`config.mk`:
```
export PLATFORM = ihp-sg13g2
export DESIGN_NAME = sdram_read_pipe
export DESIGN_NICKNAME = d
export VERILOG_FILES = /design/src/rtl/sdram_read_pipe.sv
export SDC_FILE = /design/constraint.sdc
export NUM_CORES = 1
export LEC_CHECK = 0
export ABC_CLOCK_PERIOD_IN_PS = 800
export BUFFER_PORTS_ARGS = -buffer_cell sg13g2_buf_2
export CAP_MARGIN = 20
export CORE_ASPECT_RATIO = 0.8
export CORE_MARGIN = 25
export CORE_UTILIZATION = 55
export CTS_CLUSTER_DIAMETER = 100
export DETAILED_ROUTE_END_ITERATION = 7
export GPL_ROUTABILITY_DRIVEN = 0
export PLACE_DENSITY = 0.81
export SYNTH_ARGS = -nofsm -noshare
export SYNTH_HDL_FRONTEND = slang
export SYNTH_SLANG_ARGS = --single-unit
```
`constraint.sdc`:
```
create_clock -name clk -period 0.8 [get_ports clk]
set_input_delay 0.08 -clock clk [delete_from_list [all_inputs] [get_ports clk]]
set_output_delay 0.08 -clock clk [all_outputs]
set_load 0.005 [all_outputs]
```
`src/rtl/sdram_read_pipe.sv`:
```
// Read-data pipeline: 3-deep shift register of valid, data and byte mask.
// Ports: clk/rst_n (async active-low), en (clock enable, freezes all stages
// when low), cancel (drops every in-flight entry), push_* (new entry from a
// READ command), dqm_in (live DQM pins), tap_cl3 (1: CL=3 tap, 0: CL=2 tap),
// out_* (entry due on DQ this cycle), pending (a read still owns the bus).
module sdram_read_pipe #(
  parameter int unsigned DW = 16,
  parameter int unsigned MW = 2
) (
  input  logic          clk,
  input  logic          rst_n,
  input  logic          en,
  input  logic          cancel,
  input  logic          push_valid,
  input  logic [DW-1:0] push_data,
  input  logic [MW-1:0] dqm_in,
  input  logic          tap_cl3,
  output logic          out_valid,
  output logic [DW-1:0] out_data,
  output logic [MW-1:0] out_mask,
  output logic          pending
);

  logic [2:0]    v;
  logic [DW-1:0] d [3];
  logic [MW-1:0] m [3];

  // Read DQM latency is 2: the mask is captured on the edge two cycles
  // before the data slot, i.e. into stage CL-2 (stage 0 for CL=2, stage 1
  // for CL=3), then carried along with the data.
  always_ff @(posedge clk or negedge rst_n) begin
    if (!rst_n) begin
      v <= '0;
      for (int unsigned i = 0; i < 3; i++) begin
        d[i] <= '0;
        m[i] <= '0;
      end
    end else if (en) begin
      v[0] <= push_valid & ~cancel;
      d[0] <= push_data;
      m[0] <= dqm_in;
      v[1] <= v[0] & ~cancel;
      d[1] <= d[0];
      m[1] <= tap_cl3 ? dqm_in : m[0];
      v[2] <= v[1] & ~cancel;
      d[2] <= d[1];
      m[2] <= m[1];
    end
  end

  assign out_valid = tap_cl3 ? v[2] : v[1];
  assign out_data  = tap_cl3 ? d[2] : d[1];
  assign out_mask  = tap_cl3 ? m[2] : m[1];
  // Stage 2 is beyond the CL=2 tap, so it no longer counts as in flight.
  assign pending   = v[0] | v[1] | (tap_cl3 & v[2]);

endmodule

```
==> results of run 1 <==
## final cells by class
cell class,count,area [µm²]
multi-input cells,83,1480
clock buffers,17,392
flip-flops and latches,57,2850
clock inverters,7,38.1
fillers,289,2000
repair buffers,114,1240
## critical path: cells and delay by family (launching register included)
kind,cells,cell delay [ps]
and+or+nand+nor,2,190
DFF,1,180
buffers and inverters,1,90
## sequential cells by signal (all words and copies together), names as in the netlist
signal / cells
v: 3
m: 6
d: 48
## cells in the mapped netlist
library cell	count
mux2_1	71
dfrbpq_1	57
mux2_2	7
buf_16	4
buf_8	4
nor2b_1	3
and2_1	1
or3_1	1
## repair_timing
action	in CTS	in global routing
hold endpoints to repair	20	0
hold buffers	19	0
setup buffers	9	24
resized for setup	14	17
endpoints found under the setup margin	15	20
## cells by family after synthesis
logic type,after synthesis,share of synthesized area [%]
buffers and inverters,8,6.07
and+or+nand+nor,5,1.08
DFF,57,61.4
muxes,78,31.4
## how the worst max path moves through the flow
stage / start / endpoint / depth (start not counted) / slack (ps)
after global routing: v[2] / pending / 3 / -110
after CTS: v[2] / pending / 3 / -70
after detailed placement: en / d[18] / 3 / 20
after floorplan: m[5] / m[3] / 2 / 290
after global placement: en / d[18] / 3 / 60
final: v[2] / pending / 3 / -60
## cell usage in the layout, fill, tap and decap left out
master         Yosys  layout
mux2_1            71      71
buf_2              0      47
buf_1              0      39
dfrbpq_2           0      31
dfrbpq_1          57      26
buf_8              4      23
dlygate4sd3_1      0      19
mux2_2             7       7
inv_1              0       7
nor2b_1            3       3
buf_4              0       2
and2_1             1       1
or3_1              1       1
buf_16             4       1
## power groups by stage
| stage | combinational (µW) | clock [µW] | sequential, µW |
|---|---|---|---|
| final | 972 | 2340 | 4500 |
| after global routing | 1060 | 2520 | 4520 |
| after CTS | 872 | 2370 | 4470 |
| after detailed placement | 771 | 0 | 4490 |
| after global placement | 745 | 0 | 4460 |
| after floorplan | 492 | 0 | 4430 |
## per-layer routing
metal | GRT usage [%] | vias up | wire, µm
Metal1 | - | 839 | -
Metal2 | 14.8 | 683 | 4890
Metal3 | 7.64 | 6 | 2920
Metal4 | 0 | 0 | 29
Metal5 | 0 | - | 0
## stage by stage
step | power (µW) | cell area [µm²] | setup slack, ps | utilization, % | cells
after floorplan | 4920 | 4550 | 289 | - | 148
after global placement | 5200 | 4960 | 60.3 | 62.0 | 202
after detailed placement | 5260 | 4960 | 17.3 | 62.0 | 202
after CTS | 7710 | 5800 | -70.8 | 72.4 | 254
after global routing | 8100 | 6000 | -114 | 75.0 | 278
final | 7810 | 6000 | -64.3 | 75.0 | 278
==> summary.md, run 1 <==
| Metric | Value |
|---|---|
| Run status | `complete, but fails checks` |
| Failing checks | `max-fanout violations, negative setup slack` |
| Nets | `297` |
| Worst Hold Class | `in2reg` |
| Avg WL per Cell | `28.2 µm` |
| Wirelength, routed | `7840 µm` |
| Number of H-tree levels | `4` |
| Clk root buf | `buf_4` |
| Vias in the first global route | `1685` |
| Tot GR Track Use | `5.39%` |
| Period minus WS final | `864 ps` |
| WHS Path Cells | `3` |
| HPWL Detailed | `5260 µm` |
| Pins over their fanout limit | `1` |
| Row cnt | `21` |
| Yosys top cell by area | `dfrbpq_1` |
| Layout cell share with drive strength beyond 1 | `39.9%` |
| YS warnings | `1` |
| P_sw | `1280 µW` |
| Initial core utilization | `56.8%` |
| Area of the die | `0.0199 mm²` |
| Mean Syn Cell Area | `30.7 µm²` |
| Vias per cell | `5.50` |
| Critical path arrival | `780 ps` |
| RSZ-0062 raised after global routing | `true` |
| DIE HEIGHT | `131 µm` |
| Setup TNS | `-102 ps` |
| Tap Cells | `0` |
| Slew headroom | `91.4%` |
| Ant. Diodes | `0` |
| Core area | `0.00800 mm²` |
| Initial drt markers | `73` |
| Congestion Overflow GR | `0` |
| Dominant cells by area after synthesis | `dfrbpq_1 (61%), mux2_1 (28%), buf_16 (4.0%)` |
| DRC Markers | `0` |
| WHS Endpoint | `v[0]` |
| Startpoint Class | `flop` |
| Pwr/cell area | `1300 mW/mm²` |
| First-pass GRT wire length | `11900 µm` |
| Flops & latches, synth | `57` |
| Area Growth Syn to Fin | `32.0%` |
| Final number of setup-violating endpoints | `3` |
| Syn_nets | `172` |
| Pin slew with the least headroom to its limit | `216 ps` |
| Final Slew Violations | `0` |
| Max incr delay on CP | `180 ps` |
| Largest buffer count on any clock path | `2` |
| Register area share after synthesis | `61.4%` |
| Io pins | `44` |
| Final Hold Viols | `0` |
| Cells after synthesis | `148` |
| RR Startpoint | `d[20]` |
| Max_cap viols | `0` |
| Sequential fraction of design power | `57.6%` |
| F_max | `1.16 GHz` |
| LEAKAGE | `0.189 µW` |
| IO Port Bufs | `43` |
| DRT antenna net count | `0` |
| Hold WS | `28.2 ps` |
| R2R cell count | `3` |
| Setup ws final | `-64.3 ps` |
| Synth top area share | `61.4%` |
| Period utilisation layout | `108%` |
| R2R Setup Slk | `210 ps` |
| Chip width | `152 µm` |
| Post-synth cell types | `8` |
| Worst-Skew Late Latency | `320 ps` |
| Clk network pwr share | `29.9%` |
| 1st-pass router iterations | `4` |
| VDD IR-drop max | `0.0164 V` |
| Worst EP required | `720 ps` |
| Crit Path Category | `reg2out` |
| Internal power | `6520 µW` |
| CP Cell Sequence | `and2_1 -> or3_1 -> buf_2` |
| CTS tree | `built` |
| Gate power share | `12.5%` |
| R2r endpoint | `d[4]` |
| CTS Sinks | `57` |
| Routed via count | `1528` |
| Clock Skew | `2.44 ps` |
| Initial antenna violation count | `0` |
| Clock Pin Slew Worst Setup and Hold Paths | `30 ps` |
| Crit-path max FO | `3` |
| Largest net degree at the start of global routing | `17` |
| Slowest-stage cell, CP | `dfrbpq_2` |
| Switching Share | `16.4%` |
| CP Capture Type | `output port` |
| Hold path startpoint | `push_valid` |
| Synthesized area | `0.00455 mm²` |
| Num CTS Buffers | `17` |
(Power assumes the default switching activity.)
==> run 2, diff against run 1 <==
- CORE_MARGIN: 25 -> default
- SETUP_SLACK_MARGIN: default -> 0.3
==> run 2 against run 1 <==
The flow still finishes with violations (max-fanout violations, negative setup slack). Largest power group unchanged. Non-clock buffer count grew 10. Clock skew about the same. Register-to-register slack barely moved. Clock power about the same. Sequential cell count unchanged. Setup slack got worse by 1.4 ps. Global-route usage is 1.3 points higher.
==> summary.md, run 2 (synthesis results as in run 1) <==
| Metric | Value |
|---|---|
| Number of H-tree levels | `4` |
| Period utilisation layout | `108%` |
| Overall Power | `7960 µW` |
| Area of the die | `0.0159 mm²` |
| CTS Sinks | `57` |
| R2R Setup Slk | `210 ps` |
| First-pass GRT wire length | `11800 µm` |
| Num CTS Buffers | `17` |
| Setup ws final | `-65.7 ps` |
| CP Capture Type | `output port` |
| Failing checks | `max-fanout violations, negative setup slack` |
| R2R cell count | `2` |
| Worst-Skew Late Latency | `320 ps` |
| Final Hold Viols | `0` |
| Final Instance Area | `0.00621 mm²` |
| Initial antenna violation count | `0` |
| Initial core utilization | `56.5%` |
| Congestion Overflow GR | `0` |
| Io pins | `44` |
| Max_cap viols | `0` |
| Most frequent cells in the layout | `mux2_1 (71), buf_2 (61), buf_8 (29), dfrbpq_1 (29), dfrbpq_2 (28)` |
| HPWL Detailed | `4780 µm` |
| Pwr/cell area | `1280 mW/mm²` |
| Final number of setup-violating endpoints | `3` |
| Commonest non-fill, non-tap cell in the layout | `mux2_1` |
| Placed inst area | `0.00493 mm²` |
| Routed via count | `1604` |
| Startpoint Class | `flop` |
| DRT antenna net count | `0` |
| Avg WL per Cell | `27.3 µm` |
| Largest buffer count on any clock path | `2` |
| Ant. Diodes | `0` |
| Nets | `307` |
| Crit-path max FO | `2` |
| Dpl cells | `203` |
| Slew headroom | `90.6%` |
| VDD IR-drop max | `0.0125 V` |
| Fin cells | `288` |
| DIE HEIGHT | `116 µm` |
| Largest net degree at the start of global routing | `17` |
| Filler cell count in the final layout | `266` |
| CTS tree | `built` |
| Top Registers | `d: 48 flops, m: 6 flops, v: 3 flops` |
| R2r endpoint | `v[2]` |
| RSZ-0062 raised after global routing | `true` |
| Initial drt markers | `87` |
| Worst EP required | `720 ps` |
| Critical path arrival | `790 ps` |
| Area Growth Syn to Fin | `36.6%` |
| Run status | `complete, but fails checks` |
| LEAKAGE | `0.185 µW` |
| Clock Skew | `2.49 ps` |
| Tap Cells | `0` |
| Chip width | `137 µm` |
| F_max | `1.16 GHz` |
| DRC Markers | `0` |
| Vias in the first global route | `1820` |
| Most flop-heavy register | `d` |
| Clock Pin Slew Worst Setup and Hold Paths | `30 ps` |
| Max reg flops | `48` |
| Critical Path Sink | `pending` |
| Setup TNS | `-128 ps` |
| Row cnt | `21` |
| Wirelength, routed | `7860 µm` |
| Worst Hold Class | `in2reg` |
| Core area | `0.00804 mm²` |
| Period minus WS final | `866 ps` |
| Vias per cell | `5.57` |
| 1st-pass router iterations | `4` |
| Clk root buf | `buf_4` |
| Layout cell share with drive strength beyond 1 | `46.2%` |
| IO Port Bufs | `43` |
| Tot GR Track Use | `6.65%` |
| Crit Path Category | `reg2out` |
| CP Launch Point | `v[2]` |
| Final Slew Violations | `0` |
| RR Startpoint | `v[1]` |
| Pins over their fanout limit | `1` |
| Pin slew with the least headroom to its limit | `236 ps` |
## run 2: cell type report
cell class / count / area [µm²] / area share, %
sequential: 57 / 2840 / 45.8
multi-input combinational: 83 / 1480 / 23.8
timing repair buffer: 124 / 1460 / 23.5
clock buffer: 17 / 392 / 6.31
clock inverter: 7 / 38.1 / 0.613
## run 2: layer usage
layer   wire length [µm]  GRT usage, %
Metal2              4940          18.0
Metal4                60        0.0284
Metal3              2860          9.44
Metal5                 0             0
## run 2: what timing repair did
item                                    in CTS  in global routing
endpoints found under the setup margin      24                 53
setup buffers                               32                  8
resized for setup                           23                 35
hold endpoints to repair                    20                  2
cloned                                       0                  0
hold buffers                                19                  2
pin swaps                                    0                  0
## run 2: worst min-delay path by stage
stage,from,to,slack [ps],cells after the start
2_1_floorplan,rst_n,d[0],180,0
3_3_place_gp,push_data[14],d[46],270,2
3_5_place_dp,push_data[6],d[38],270,2
4_1_cts,rst_n,d[28],6,1
5_1_grt,push_valid,v[0],9,3
6_report,push_valid,v[0],10,3
## run 2: through the flow
stage | util [%] | setup slack [ps] | hold WS (ps)
after floorplan | - | 289 | 177
after global placement | 61.3 | 106 | 271
after detailed placement | 61.3 | 85.3 | 272
after CTS | 73.9 | -70.9 | 5.56
after global routing | 77.3 | -101 | 8.79
final | 77.3 | -65.7 | 14.8
## run 2: worst max-delay path: stages, from the launching register on
cell and delay (ps):
dfrbpq_2 190, and2_1 70, or3_1 120, buf_2 80
## run 2: report_power, final
group	total (µW)	switching (µW)	internal (µW)
clock network	2350	827	1530
registers	4500	150	4350
logic	1110	344	764
total	7960	1320	6640
==> run 3, diff against run 2 <==
- PLACE_DENSITY: 0.81 -> default
- PLACE_DENSITY_LB_ADDON: default -> 0.15
- TNS_END_PERCENT: default -> 5
==> run 3 against run 2 <==
Largest cell class unchanged. Clock power about the same. Clock skew down 0.90 ps. Die area unchanged. Final cell count down 11%. Setup slack worse by 5.3 ps. Routed wire length down 11%. Non-clock buffer count down 32. Via count down 7.4%. The run still ends with max-fanout violations, negative setup slack unresolved.
==> summary.md, run 3 (synthesis results as in run 1) <==
| Metric | Value |
|---|---|
| F_max | `1.15 GHz` |
| Clock Pin Slew Worst Setup and Hold Paths | `30 ps` |
| Largest buffer count on any clock path | `2` |
| Max reg flops | `48` |
| Hold WS | `45.2 ps` |
| 1st-pass router iterations | `4` |
| Worst-Skew Late Latency | `320 ps` |
| Routed via count | `1486` |
| Io pins | `44` |
| Most frequent cells in the layout | `mux2_1 (71), buf_2 (47), dfrbpq_1 (34), buf_8 (24), dfrbpq_2 (23)` |
| CP Cell Sequence | `and2_1 -> or3_1 -> buf_2` |
| Hold path startpoint | `en` |
| Clock Skew | `1.59 ps` |
| Vias per cell | `5.80` |
| CP Capture Type | `output port` |
| Slew headroom | `90.9%` |
| Wirelength, routed | `7020 µm` |
| Pins over their fanout limit | `1` |
| Final Slew Violations | `0` |
| Congestion Overflow GR | `0` |
| DRC Markers | `0` |
| LEAKAGE | `0.194 µW` |
| VDD IR-drop max | `0.0112 V` |
| Avg WL per Cell | `27.4 µm` |
| Setup TNS | `-113 ps` |
| DIE HEIGHT | `116 µm` |
| Pin slew with the least headroom to its limit | `228 ps` |
| Area of the die | `0.0159 mm²` |
| Busiest grt layer | `Metal2` |
| Period utilisation layout | `109%` |
| Pwr/cell area | `1310 mW/mm²` |
| Filler cell count in the final layout | `320` |
| Multi-input logic area | `0.00148 mm²` |
| Initial drt markers | `53` |
| Most flop-heavy register | `d` |
| Dpl ws | `59.4 ps` |
| Initial antenna violation count | `0` |
| Chip width | `137 µm` |
| GR Util Metal4 | `0%` |
| CTS Sinks | `57` |
| Startpoint Class | `flop` |
| Commonest non-fill, non-tap cell in the layout | `mux2_1` |
| Clk root buf | `buf_4` |
| Number of H-tree levels | `4` |
| Crit-path max FO | `3` |
| Critical path arrival | `790 ps` |
| Slowest-stage cell, CP | `dfrbpq_2` |
| Row cnt | `21` |
| Max incr delay on CP | `190 ps` |
| Largest net degree at the start of global routing | `17` |
| Vias in the first global route | `1711` |
| DRT antenna net count | `0` |
| Dpl cells | `210` |
| Tap Cells | `0` |
| Final Hold Viols | `0` |
| Nets | `275` |
| IO Port Bufs | `43` |
| GRT Metal3 Usage | `10.4%` |
| Num CTS Buffers | `17` |
| Tot GR Track Use | `6.79%` |
| Max_cap viols | `0` |
| Initial core utilization | `56.5%` |
| Worst EP required | `720 ps` |
| RSZ-0062 raised after global routing | `true` |
| Failing checks | `max-fanout violations, negative setup slack` |
| Crit Path Category | `reg2out` |
| Fin cells | `256` |
| RR Startpoint | `v[1]` |
| Seq. cell area | `0.00283 mm²` |
| Metal2 demand-to-capacity share in global routing | `17.5%` |
| Area Growth Syn to Fin | `29.0%` |
| Run status | `complete, but fails checks` |
| First-pass GRT wire length | `11700 µm` |
| Setup ws final | `-71.0 ps` |
| HPWL Detailed | `4960 µm` |
| Period minus WS final | `871 ps` |
| Top Registers | `d: 48 flops, m: 6 flops, v: 3 flops` |
| Worst Hold Class | `in2reg` |
| Final number of setup-violating endpoints | `4` |
| Core area | `0.00804 mm²` |
| Ant. Diodes | `0` |
| Layout cell share with drive strength beyond 1 | `41.0%` |
| CTS tree | `built` |
| CP Launch Point | `v[2]` |
[run 3: path summary, 6_finish.rpt]
| path | to | slack [ps] | depth (start not counted) |
|---|---|---|---|
| setup / recovery | pending | -70 | 3 |
| hold / removal | d[46] | 50 | 2 |
| setup reg to reg | v[2] | 240 | 2 |
| hold reg to reg | d[11] | 320 | 1 |
| max in group asynchronous | d[27] | 390 | 2 |
| min in group asynchronous | d[37] | 60 | 2 |
[run 3: through the flow]
step	total power, µW	area [µm²]	util, %
2_1_floorplan	4920	4550	-
3_3_place_gp	5210	5040	62.7
3_5_place_dp	5260	5040	62.7
4_1_cts	7710	5840	72.6
5_1_grt	7970	5860	72.9
6_report	7660	5860	72.9
[run 3: layer usage]
metal,vias to the layer above,wire length [µm]
Metal5,-,0
Metal4,0,90
Metal3,14,2770
Metal2,673,4160
Metal1,799,-
[run 3: area by class of cell]
class                           count  area share [%]
Clock buffer                       17            6.68
Clock inverter                      7           0.650
Multi-Input combinational cell     83            25.2
Sequential cell                    57            48.3
Timing Repair Buffer               92            19.1
[run 3: timing repair]
item,in CTS,in global routing
endpoints found under the hold margin,22,1
hold buffers,20,1
setup endpoints to repair,24,24
pin swaps,0,0
gates resized for setup,20,4
setup buffers,1,0
[run 3: worst max-delay path: cells and delay by family, from the launching register on]
kind | cells | cell delay, ps
buffers and inverters | 1 | 80
DFF | 1 | 190
and+or+nand+nor | 2 | 190
[run 3: power by group]
group | switching [µW] | total (µW) | internal, µW
sequential | 160 | 4500 | 4340
clock | 803 | 2330 | 1530
combinational | 255 | 832 | 577
